**src/rtl/logic_basic_ready_delay.sv**
```systemverilog
// Stream register slice: tready is retimed through STAGES flops and a
// small skid FIFO absorbs the beats still in flight while ready catches up.
module logic_basic_ready_delay #(
   parameter int WIDTH  = 1,
   parameter int STAGES = 1
) (
   input  logic             aclk,
   input  logic             areset_n,
   input  logic             rx_tvalid,
   input  logic [WIDTH-1:0] rx_tdata,
   output logic             rx_tready,
   input  logic             tx_tready,
   output logic             tx_tvalid,
   output logic [WIDTH-1:0] tx_tdata
);

   generate
      if (STAGES == 0) begin : g_pass
         logic w_unused;

         assign w_unused  = aclk ^ areset_n;
         assign rx_tready = tx_tready;
         assign tx_tvalid = rx_tvalid;
         assign tx_tdata  = rx_tdata;
      end else begin : g_slice
         localparam int DEPTH = 2*STAGES + 2;
         localparam int CW    = $clog2(DEPTH + 1);
         localparam int PW    = $clog2(DEPTH);

         localparam logic [CW-1:0] LP_DEPTH  = CW'(DEPTH);
         localparam logic [CW-1:0] LP_STAGES = CW'(STAGES);
         localparam logic [PW-1:0] LP_LAST   = PW'(DEPTH - 1);

         logic [WIDTH-1:0]  r_mem [DEPTH];
         logic [PW-1:0]     r_wr_ptr;
         logic [PW-1:0]     r_rd_ptr;
         logic [CW-1:0]     r_count;
         logic [STAGES-1:0] r_ready;

         logic [CW-1:0]     w_count_next;
         logic              w_wr;
         logic              w_rd;
         logic              w_space;

         assign rx_tready = r_ready[STAGES-1];
         assign tx_tvalid = (r_count != '0);
         assign tx_tdata  = r_mem[r_rd_ptr];

         assign w_wr = rx_tvalid & rx_tready;
         assign w_rd = tx_tvalid & tx_tready;

         always_comb begin
            w_count_next = r_count;
            unique case ({w_wr, w_rd})
               2'b10:   w_count_next = r_count + 1'b1;
               2'b01:   w_count_next = r_count - 1'b1;
               default: w_count_next = r_count;
            endcase
         end

         // Keep room for the STAGES beats that can still arrive
         // before the retimed ready reaches upstream.
         assign w_space = (LP_DEPTH - w_count_next) > LP_STAGES;

         always_ff @(posedge aclk or negedge areset_n) begin
            if (!areset_n) begin
               r_count  <= '0;
               r_wr_ptr <= '0;
               r_rd_ptr <= '0;
               r_ready  <= '0;
            end else begin
               r_count <= w_count_next;
               if (w_wr)
                  r_wr_ptr <= (r_wr_ptr == LP_LAST) ? '0 : r_wr_ptr + 1'b1;
               if (w_rd)
                  r_rd_ptr <= (r_rd_ptr == LP_LAST) ? '0 : r_rd_ptr + 1'b1;
               r_ready[0] <= w_space;
               for (int k = 1; k < STAGES; k++)
                  r_ready[k] <= r_ready[k-1];
            end
         end

         always_ff @(posedge aclk) begin
            if (w_wr)
               r_mem[r_wr_ptr] <= rx_tdata;
         end

         a_no_overflow: assert property (
            @(posedge aclk) disable iff (!areset_n)
            !(w_wr && (r_count == LP_DEPTH)));

         a_no_underflow: assert property (
            @(posedge aclk) disable iff (!areset_n)
            !(w_rd && (r_count == '0)));
      end
   endgenerate

endmodule

```
**config.mk**
```make
export PLATFORM = ihp-sg13g2
export DESIGN_NAME = logic_basic_ready_delay
export DESIGN_NICKNAME = d
export VERILOG_FILES = /design/src/rtl/logic_basic_ready_delay.sv
export SDC_FILE = /design/constraint.sdc
export NUM_CORES = 1
export LEC_CHECK = 0
export BUFFER_PORTS_ARGS = -buffer_cell sg13g2_buf_2
export CORE_AREA = 18 18 81 84
export DETAILED_ROUTE_END_ITERATION = 12
export DIE_AREA = 0 0 99 102
export HOLD_SLACK_MARGIN = 0.15
export SLEW_MARGIN = 15
export SYNTH_ARGS = -nofsm -noshare
export SYNTH_HDL_FRONTEND = slang
export SYNTH_SLANG_ARGS = --single-unit
export TNS_END_PERCENT = 30
```
**constraint.sdc**
```tcl
create_clock -name aclk -period 1.02 [get_ports aclk]
set_input_delay 0.051 -clock aclk [delete_from_list [all_inputs] [get_ports aclk]]
set_output_delay 0.051 -clock aclk [all_outputs]
set_load 0.05 [all_outputs]
```
Word level (Yosys, flattened, before mapping)
Memories as Yosys holds them, arrays and structs flattened.
Index checks and enable logic that the tools add are counted.
{"block": "op_classes", "reduce_logical": 1, "muxes": 5, "n_lt_le_gt_ge": 1, "eq_ne": 4, "bitwise_logic": 2, "add_sub_neg": 5}
{"operator": "$eq A2 B2 Y1 const B", "n": 3}
{"operator": "$pmux W3 S2", "n": 1}
{"operator": "$add A2 B1 Y2 const B", "n": 2}
{"operator": "$mux W2", "n": 2}
{"operator": "$add A3 B1 Y3 const B", "n": 1}
{"operator": "$gt A3 B1 Y1 const B", "n": 1}
{"operator": "$reduce_bool A3 Y1", "n": 1}
{"operator": "$sub A3 B1 Y3 const B", "n": 1}
{"operator": "$sub A3 B3 Y3 const A", "n": 1}
{"operator": "$and A1 B1 Y1", "n": 2}
{"operator": "$eq A2 B1 Y1 const B", "n": 1}
{"operator": "$mux W1", "n": 2}
{"block": "word_totals", "elab_cells": 23, "mem_count": 1, "ramBits": 4, "regBits": 8}
{"name": "g_slice.r_mem", "words": 4, "width": 1, "read_ports": 1, "rd_ports_with_merged_regs": 0, "write_ports": 1, "line_no": "34", "rtl": "logic [WIDTH-1:0] r_mem [DEPTH];"}

Longest topological paths before layout
Gate-level depths: netlist of run 1.
{"block": "depth", "depth_word": 6, "depth_mapped": 4}

Worst setup path before layout of run 1
No wires, ideal clock.
{"block": "synth_path", "kind": "register to register", "from": "reg g_slice.r_ready (netlist: rx_tready)", "to": "reg g_slice.r_count[1]", "arrival_ps": 816, "synth_period_minus_slack_ps": 943, "t_required_ps": 892, "path_slack_ps": 77, "stages_incl_launch_ff": 5, "setup_ps": 128, "cell_sequence": "dfrbpq_1 -> and2_2 -> buf_8 -> mux2_2 -> a22oi_1"}
{"block": "synth_via", "elab_chain_len": 3}
{"item": "start, declared", "line_no": "38", "rtl": "logic [STAGES-1:0] r_ready;"}
{"item": "start signal, assigned by index", "line_no": "79", "rtl": "r_ready[k] <= r_ready[k-1];"}
{"item": "$and A1 B1 Y1 *", "line_no": "49", "rtl": "assign w_wr = rx_tvalid & rx_tready;"}
{"item": "$eq A2 B1 Y1 or $eq A2 B2 Y1 (tied branches)", "line_no": "54", "rtl": "unique case ({w_wr, w_rd})"}
{"item": "$pmux W3 S2 *", "line_no": "54"}
{"item": "named net g_slice.w_count_next[1]", "line_no": "40", "rtl": "logic [CW-1:0] w_count_next;"}
{"item": "end signal, assigned", "line_no": "72", "rtl": "r_count <= w_count_next;"}
{"item": "end, declared", "line_no": "37", "rtl": "logic [CW-1:0] r_count;"}
Mark *: on every way through the listed nets, which the timed path passes. The rest lies on a longest branch.
A chain may end at the register's enable or synchronous reset.

Worst setup path after layout of run 1
{"block": "layout_path", "from": "in rx_tvalid", "to": "mem g_slice.r_mem[0]"}
{"block": "layout_via", "elab_chain_len": 3}
{"item": "start, declared", "line_no": "9", "rtl": "input logic rx_tvalid,"}
{"item": "$and A1 B1 Y1", "line_no": "49"}
{"item": "$mux W1", "line_no": "84", "rtl": "if (w_wr)"}
{"item": "$mux W1 (not written as such)", "line_no": "85", "rtl": "r_mem[r_wr_ptr] <= rx_tdata;"}
{"item": "end, declared", "line_no": "34"}
No other way between the ends.

==> flow_metrics.tcl, run 1 <==
set metrics [dict create \
    area_growth_pct 12.8 \
    final_cell_mix "dfrbpq_1, buf_2, xnor2_1" \
    leakagePower_nw 175 \
    power.density_nw_per_um2 1420 \
    cp_slowest_cell "dlygate4sd3_1" \
    vias 440 \
    crit_path_end_kind "register" \
    place.gp.congestion 0.471 \
    dpl_worst_slack_ns 0.178 \
    core_um2 4010 \
    clkPwrFrac_pct 8.0 \
    viasPerCell 5.95 \
    path_clk_slew_ns 0.06 \
    netlist_area_um2 1150 \
    post-cts-setup-buffer-count 0 \
    switching_share_pct 28.9 \
    tns_ns 0 \
    hp-class "register to register" \
    power_frac_seq_pct 59.5 \
    cp.arrival_ns 0.98 \
    wirelength_mm 1.65 \
    clk_latency_ns 0.16 \
    num-fill-cells 263 \
    htreeDepth 1 \
    drc 0 \
    grt_pass1_wl_mm 2.71 \
    dieArea_um2 10100 \
    start_util_pct 28.7 \
    firstDrtPassIters 4 \
    hold_viol 0 \
    grt_start_max_net_pins 9 \
    cp_max_fo 5 \
    routedWlPerCell_um 22.3 \
    io_pins 8 \
    ys.flop_type "dfrbpq_1" \
    cp-start-kind "primary input" \
    maxCapViolations 0 \
    period_minus_slack_ns 0.928 \
    crit_path_max_incr_delay_ns 0.35 \
    nets 81 \
    rows 17 \
    grt_overflow 0 \
    syn_area_per_cell_um2 19.8 \
    postPlaceCellArea_um2 1200 \
    cp.buffers_inverters 2 \
    drv_fanout 0 \
    tapCellCount 0 \
    peakVddDrop_mv 7.77 \
    synth_top_area_share_pct 51.1 \
    grt_usage_pct 2.50 \
    crit_chain "dlygate4sd3_1 -> buf_2 -> nand2_1 -> nor3_1 -> mux2_1" \
    worstSetupPathType "primary input to register" \
    ys_warn_count 1 \
    synth_cell_types 27 \
    intPower_w 0.00131 \
    post-route-period-util_pct 91.0 \
    fin_util_pct 32.4 \
    post-route-worst-setup-slack_ns 0.0917 \
    cts_tree "done" \
    cp.required_ns 1.07 \
    synth_seq_area_share_pct 51.1 \
    detail-route-antenna-nets 0 \
    status "completed" \
    slew_viol_final 0 \
    rsz0062_at_grt "false" \
    antenna_found_initial 0 \
    tightest_slew_ns 0.181 \
    drt_iter0_markers 51 \
    final-setup-viol-count 0 \
    relSlewSlack_pct 92.8 \
    cpLargestDelayFamily "buffers and inverters" \
    synth_area_leaders "dfrbpq_1, mux2_1, xnor2_1" \
    ys_seq_elements 12 \
    grt_pass1_vias 451 \
    fmax_ghz 1.08 \
    hold_slack_ns 0.297 \
    cts-root-buf "buf_2" \
    final_area_um2 1300 \
    n_antenna_cell 0 \
    mostFrequentLayoutCell "dfrbpq_1" \
    dieHeight_um 102 \
    port_buffers 7 \
    final_layout_size_suffix_gt1_share_pct 16.2 \
    cts_sinks 12 \
    finalClockSkew_ns 0.00313 \
    combPwrFrac_pct 32.5 \
    numCtsBuffers 3 \
    switchingPower_w 0.000532 \
    ctsLongestPathBuffers 2 \
    dpl.hpwl_mm 1.27 \
    chipWidth_um 99 \
    syn_inst 58 \
    yosysTopAreaCell "dfrbpq_1" \
]
-- cells by family (layout without fill, tap and decap cells) --
| logic type | count (synthesis) | count (layout) | synth area share [%] |
|---|---|---|---|
| AND/OR/NAND/NOR | 24 | 24 | 20.7 |
| AO/OA/AOI/OAI | 7 | 7 | 6.15 |
| flip-flops | 12 | 12 | 51.1 |
| buffers and inverters | 3 | 16 | 3.79 |
| XOR/XNOR | 5 | 5 | 6.31 |
| multiplexers | 6 | 6 | 11.4 |
| other | 1 | 4 | 0.631 |
-- power by group through the flow --
| stage | combinational [W] | clock [W] | sequential, W |
|---|---|---|---|
| finish | 0.000599 | 0.000148 | 0.00110 |
| global route | 0.000656 | 0.000172 | 0.00112 |
| CTS | 0.000605 | 0.000152 | 0.00110 |
| detailed placement | 0.000593 | 0 | 0.00111 |
| global placement | 0.000579 | 0 | 0.00110 |
| floorplan | 0.000492 | 0 | 0.00108 |
-- final timing paths --
kind	startpoint	end	slack [ns]	cells after the start
worst max-delay path	rx_tvalid	g_slice.r_mem[0]	0.09	5
worst min-delay path	g_slice.r_rd_ptr[1]	g_slice.r_rd_ptr[1]	0.30	1
worst max register to register	rx_tready	g_slice.r_mem[0]	0.16	3
worst min register to register	g_slice.r_rd_ptr[1]	g_slice.r_rd_ptr[1]	0.30	1
max in group asynchronous	areset_n	g_slice.r_rd_ptr[0]	0.49	2
min in group asynchronous	areset_n	g_slice.r_count[1]	0.50	2
-- synth_stat cells, drive strengths merged, types with 2 or more instances --
cell type	instances
xnor2	5
dfrbpq	12
nor2	2
mux2	5
and2	3
buf	2
nor2b	2
nand3b	3
nor3	2
nand3	4
a21oi	4
nand2	2
-- layout make-up --
type / instances / area [µm²] / share of cell area (%)
Tie cell: 4 / 29.0 / 2.24
Multi-Input combinational cell: 42 / 512 / 39.4
Clock buffer: 3 / 27.2 / 2.10
Sequential cell: 12 / 588 / 45.3
Timing Repair Buffer: 12 / 136 / 10.5
Inverter: 1 / 5.44 / 0.420
-- state kept, by name, indices dropped and copies added (netlist names) --
name and flops:
g_slice.r_wr_ptr 2, g_slice.r_rd_ptr 2, rx_tready 1, g_slice.r_count 3
g_slice.r_mem 4
-- metrics by stage --
step,power (W),std cells
after floorplan,0.00157,61
after global placement,0.00168,67
after detailed placement,0.00170,67
after CTS,0.00185,74
after global routing,0.00195,74
final,0.00184,74
-- what timing repair did --
action                                 in CTS  in global routing
endpoints found under the hold margin      16                  0
hold buffers                                4                  0
resized for setup                           0                  0
-- worst reg2reg max path, stage delays in order (launching register included) --
cell,delay (ns)
dfrbpq_1,0.23
nand2_1,0.17
nor3_1,0.16
mux2_1,0.19
-- metal layers --
layer	global-route usage, %	up-vias	wire length (µm)
Metal5	0	-	0
Metal4	0	0	5
Metal3	3.60	4	679
Metal1	-	245	-
Metal2	6.72	191	964
(Power assumes the default switching activity.)
==> run 2: changes to the inputs <==
ABC_AREA = 1   (was not set)
==> flow_metrics.tcl, run 2 <==
set metrics [dict create \
    synth_top_cells_by_count "nand2_1, dfrbpq_1, inv_1" \
    cp.buffers_inverters 2 \
    tns_ns 0 \
    port_buffers 7 \
    vias 549 \
    netlist_area_um2 1150 \
    drv_fanout 0 \
    regToRegEndpoint "rx_tready" \
    grt_pass1_vias 547 \
    power_frac_seq_pct 52.6 \
    worstSetupPathType "register to register" \
    grt_start_max_net_pins 9 \
    clkPwrFrac_pct 7.4 \
    synth_cell_types 15 \
    viasPerCell 5.33 \
    min_to "g_slice.r_wr_ptr[1]" \
    cpLargestDelayFamily "simple AND/OR/NAND/NOR gates" \
    mostFrequentLayoutCell "nand2_1" \
    synth_top_area_share_pct 51.0 \
    drc 0 \
    largest_reg_flops 4 \
    min_path_cells 4 \
    dpl.hpwl_mm 1.34 \
    cts-root-buf "buf_2" \
    status "completed" \
    peakVddDrop_mv 5.64 \
    post-route-period-util_pct 94.7 \
    grt_overflow 0 \
    yosys.cell_count.top_type "nand2_1" \
    switchingPower_w 0.000684 \
    cp_max_fo 5 \
    final_cell_mix "nand2_1, buf_2, dfrbpq_1" \
    switching_share_pct 33.7 \
    routedWlPerCell_um 18.0 \
    chipWidth_um 99 \
    rows 17 \
    top_register "g_slice.r_mem" \
    clk_latency_ns 0.16 \
    dpl_worst_slack_ns 0.0346 \
    hold_viol 0 \
    power.density_nw_per_um2 1440 \
    intPower_w 0.00135 \
    drt_iter0_markers 45 \
    htreeDepth 1 \
    instances_no_fill 103 \
    use_metal3_pct 4.46 \
    tightest_slew_ns 0.141 \
    rsz0062_at_grt "true" \
    crit_top_cell "nand2_1" \
    cp.arrival_ns 1.03 \
    ys.flop_type "dfrbpq_1" \
    yosysTopAreaCell "dfrbpq_1" \
    maxCapViolations 0 \
    use_metal2_pct 6.06 \
    cts_tree "done" \
    grt_use_metal4_pct 0 \
    syn_inst 77 \
    crit_chain "nor2_2 -> nand2_2 -> nand3_1 -> buf_4 -> nand2_1 -> nand2_1 -> nand2_2 -> inv_2 -> nand2_1 -> nand2_1 -> nand2_1" \
    dieArea_um2 10100 \
    path_clk_slew_ns 0.07 \
    relSlewSlack_pct 94.4 \
    final-setup-viol-count 0 \
    ys_seq_elements 12 \
    power.total_w 0.00203 \
    hold_slack_ns 0.170 \
    cp.required_ns 1.08 \
    tapCellCount 0 \
    numCtsBuffers 3 \
    finalClockSkew_ns 0.00606 \
    slew_viol_final 0 \
    nets 110 \
    n_antenna_cell 0 \
    cp_slowest_cell "dfrbpq_2" \
    rr_startpoint "g_slice.r_count[0]" \
    reg2reg_setup_slack_ns 0.05 \
    hp-class "primary input to register" \
    start_util_pct 28.7 \
    cp-start-kind "register" \
    grt_usage_pct 2.60 \
    leakagePower_nw 166 \
    wirelength_mm 1.85 \
    place.gp.congestion 0.458 \
    syn_area_per_cell_um2 15.0 \
    grt_pass1_wl_mm 2.92 \
    dieHeight_um 102 \
    crit_path_max_incr_delay_ns 0.21 \
    detail-route-antenna-nets 0 \
    fmax_ghz 1.04 \
    crit_path_end_kind "register" \
    cts_sinks 12 \
    antenna_found_initial 0 \
    ctsLongestPathBuffers 2 \
    core_um2 4010 \
    post-route-worst-setup-slack_ns 0.0543 \
    synth_seq_area_share_pct 51.0 \
    period_minus_slack_ns 0.966 \
    placedCellCount 87 \
    area_growth_pct 22.2 \
    r2r_cells 11 \
    hold_path.startpoint "rx_tvalid" \
    ys_warn_count 1 \
    io_pins 8 \
    synth_area_leaders "dfrbpq_1, nand2_1, nand2_2" \
    final_layout_size_suffix_gt1_share_pct 24.3 \
    top_regs "g_slice.r_mem (4), g_slice.r_count (3)" \
    top_usage_layer "Metal2" \
    firstDrtPassIters 4 \
    combPwrFrac_pct 40.0 \
]
==> run 2: cell count changes after synthesis, moves of 2 or more <==
cell and delta:
and2_1 -2, inv_1 +8, inv_2 +2, mux2_1 -4
nand2_1 +16, nand2_2 +8, nand3_1 +3, nand3b_1 -3
nor2_1 +2, nor2b_1 -2, o21ai_1 +2
==> run 2: logic make-up after synthesis <==
group                  share of synthesized area [%]
buffers and inverters                           5.51
other                                          0.630
XOR/XNOR                                        7.56
AO/OA/AOI/OAI                                   5.67
flip-flops                                      51.0
AND/OR/NAND/NOR                                 29.6
==> run 2: power groups by stage <==
stage | Sequential (W) | Combinational, W | Clock, W
finish | 0.00107 | 0.000811 | 0.000150
global route | 0.00109 | 0.000905 | 0.000175
CTS | 0.00107 | 0.000731 | 0.000151
detailed placement | 0.00108 | 0.000705 | 0
global placement | 0.00108 | 0.000684 | 0
floorplan | 0.00108 | 0.000534 | 0
==> run 2: timing repair <==
action,CTS,global route
resized for setup,0,3
endpoints found under the hold margin,14,0
setup buffers,0,9
hold buffers,4,0
endpoints found under the setup margin,0,1
==> run 2: layout make-up <==
cell class                      instances  area [µm²]
Tie cell                                4        29.0
Timing Repair Buffer                   20         201
Inverter                               11        65.3
Clock buffer                            3        27.2
Fill cell                             272        2600
Sequential cell                        12         591
Multi-Input combinational cell         53         494
==> run 2: worst max-delay path by stage <==
stage,startpoint,end,slack (ns),cells past startpoint
2_1_floorplan,rx_tready,rx_tready,0.02,9
3_3_place_gp,g_slice.r_count[0],rx_tready,0.10,10
3_5_place_dp,g_slice.r_count[0],rx_tready,0.03,9
4_1_cts,g_slice.r_count[0],rx_tready,0.02,9
5_1_grt,g_slice.r_count[1],rx_tready,-0.03,11
6_report,g_slice.r_count[0],rx_tready,0.05,11
==> run 2: per-layer routing <==
metal	routed length, µm	share of wire, %
Metal5	0	0
Metal4	7	0.38
Metal3	809	44
Metal2	1030	56
==> run 2: worst register-to-register path, stage by stage, from the launching register on <==
cell	delay [ns]
dfrbpq_2	0.21
nor2_2	0.09
nand2_2	0.09
nand3_1	0.05
buf_4	0.11
nand2_1	0.05
nand2_1	0.05
nand2_2	0.07
inv_2	0.03
nand2_1	0.04
nand2_1	0.03
nand2_1	0.04
==> run 2: metrics by stage <==
stage / area [µm²] / utilization (%)
after global placement: 1240 / 30.9
after detailed placement: 1240 / 30.9
after global routing: 1410 / 35.1
after floorplan: 1170 / -
final: 1410 / 35.1
after CTS: 1330 / 33.2
==> run 3: changes to the inputs <==
==> constraint.sdc (replaced) <==
create_clock -name aclk -period 1.02 [get_ports aclk]
set_input_delay 0.153 -clock aclk [delete_from_list [all_inputs] [get_ports aclk]]
set_output_delay 0.153 -clock aclk [all_outputs]
set_load 0.05 [all_outputs]
==> flow_metrics.tcl, run 3 (synthesized netlist as in run 2, its figures left out) <==
set metrics [dict create \
    status "completed" \
    cts_tree "done" \
    io_pins 8 \
    crit_chain "nor2_2 -> nand2_2 -> nand3_1 -> buf_4 -> nand2_1 -> nand2_1 -> nand2_2 -> inv_2 -> nand2_1 -> nand2_1 -> nand2_1" \
    tightest_slew_ns 0.141 \
    wirelength_mm 1.83 \
    firstDrtPassIters 4 \
    dpl.hpwl_mm 1.34 \
    cp_slowest_cell "dfrbpq_2" \
    cp.buffers_inverters 2 \
    slew_viol_final 0 \
    grt_pass1_wl_mm 2.82 \
    cp.required_ns 1.08 \
    finalClockSkew_ns 0.00574 \
    cpLargestDelayFamily "simple AND/OR/NAND/NOR gates" \
    core_um2 4010 \
    area_growth_pct 16.5 \
    numCtsBuffers 3 \
    htreeDepth 1 \
    final_layout_size_suffix_gt1_share_pct 25.3 \
    period_minus_slack_ns 0.967 \
    power.density_nw_per_um2 1500 \
    cp.arrival_ns 1.03 \
    port_buffers 7 \
    vias 533 \
    n_antenna_cell 0 \
    worstSetupPathType "register to register" \
    mostFrequentLayoutCell "nand2_1" \
    hp-class "primary input to register" \
    final_area_um2 1340 \
    grt_start_max_net_pins 9 \
    crit_top_cell "nand2_1" \
    num-fill-cells 277 \
    grt_overflow 0 \
    postPlaceCellArea_um2 1240 \
    leakagePower_nw 169 \
    peakVddDrop_mv 6.47 \
    place.gp.congestion 0.458 \
    cts-root-buf "buf_2" \
    chipWidth_um 99 \
    final-setup-viol-count 0 \
    path_clk_slew_ns 0.07 \
    rows 17 \
    grt_pass1_vias 531 \
    tapCellCount 0 \
    hold_viol 0 \
    postCtsHoldBufs 0 \
    top_register "g_slice.r_mem" \
    ctsLongestPathBuffers 2 \
    routedWlPerCell_um 18.5 \
    clk_latency_ns 0.16 \
    cp-start-kind "register" \
    antenna_found_initial 0 \
    dieHeight_um 102 \
    fmax_ghz 1.03 \
    detail-route-antenna-nets 0 \
    start_util_pct 28.7 \
    cts_sinks 12 \
    relSlewSlack_pct 94.4 \
    nets 106 \
    grt_usage_pct 2.52 \
    drc 0 \
    rsz0062_at_grt "true" \
    final_cell_mix "nand2_1, buf_2, dfrbpq_1" \
    drv_fanout 0 \
    largest_reg_flops 4 \
    crit_path_end_kind "register" \
    top_regs "g_slice.r_mem (4), g_slice.r_count (3)" \
    maxCapViolations 0 \
    drt_iter0_markers 44 \
    viasPerCell 5.38 \
    fin_util_pct 33.5 \
    dieArea_um2 10100 \
    post-route-period-util_pct 94.8 \
    cp_max_fo 5 \
    crit_path_max_incr_delay_ns 0.21 \
]
==> run 3: cell type report <==
cell class | instances | area (µm²) | share of cell area, %
flip-flops and latches | 12 | 591 | 44.1
multi-input cells | 53 | 494 | 36.8
repair buffers | 16 | 136 | 10.1
inverters | 11 | 65.3 | 4.86
tie cells | 4 | 29.0 | 2.16
clock buffers | 3 | 27.2 | 2.03
==> run 3: worst register-to-register path: cells and delay by family (launching register included) <==
kind	cells	stage delay (ns)
buf+inv	2	0.14
simple gates	9	0.52
flops	1	0.21
==> run 3: routing by layer <==
layer	vias up	routed length, µm	global-route usage [%]
Metal5	-	0	0
Metal4	0	4	0
Metal3	4	809	4.38
Metal2	237	1020	5.83
Metal1	292	-	-
==> run 3: timing repair <==
action                                  4_1_cts  5_1_grt
setup buffers                                 0        9
resized for setup                             0        3
endpoints found under the setup margin        0        1
hold endpoints to repair                      0        0
==> run 3: through the flow <==
stage | power, W | cells | setup TNS (ns) | hold WS (ns) | setup slack (ns)
6_report | 0.00201 | 99 | 0 | 0.220 | 0.0525
5_1_grt | 0.00214 | 99 | -0.0329 | 0.214 | -0.0329
4_1_cts | 0.00193 | 90 | 0 | 0.211 | 0.0166
3_5_place_dp | 0.00179 | 87 | 0 | 0.275 | 0.0346
3_3_place_gp | 0.00176 | 87 | 0 | 0.272 | 0.0928
2_1_floorplan | 0.00162 | 80 | 0 | 0.250 | 0.0206
==> run 3: path summary, 6_finish.rpt <==
path | from | endpoint | slack [ns] | cells past startpoint
min in group asynchronous | areset_n | g_slice.r_count[0] | 0.24 | 1
min | tx_tready | g_slice.r_rd_ptr[0] | 0.22 | 3
min reg2reg | g_slice.r_wr_ptr[0] | g_slice.r_wr_ptr[0] | 0.29 | 1
max | g_slice.r_count[0] | rx_tready | 0.05 | 11
max in group asynchronous | areset_n | g_slice.r_rd_ptr[0] | 0.75 | 1
max reg2reg | g_slice.r_count[0] | rx_tready | 0.05 | 11
==> run 3: power breakdown <==
part | switching [W] | internal [W]
combinational | 0.000487 | 0.000305
sequential | 0.000102 | 0.000965
clock | 0.0000908 | 0.0000589
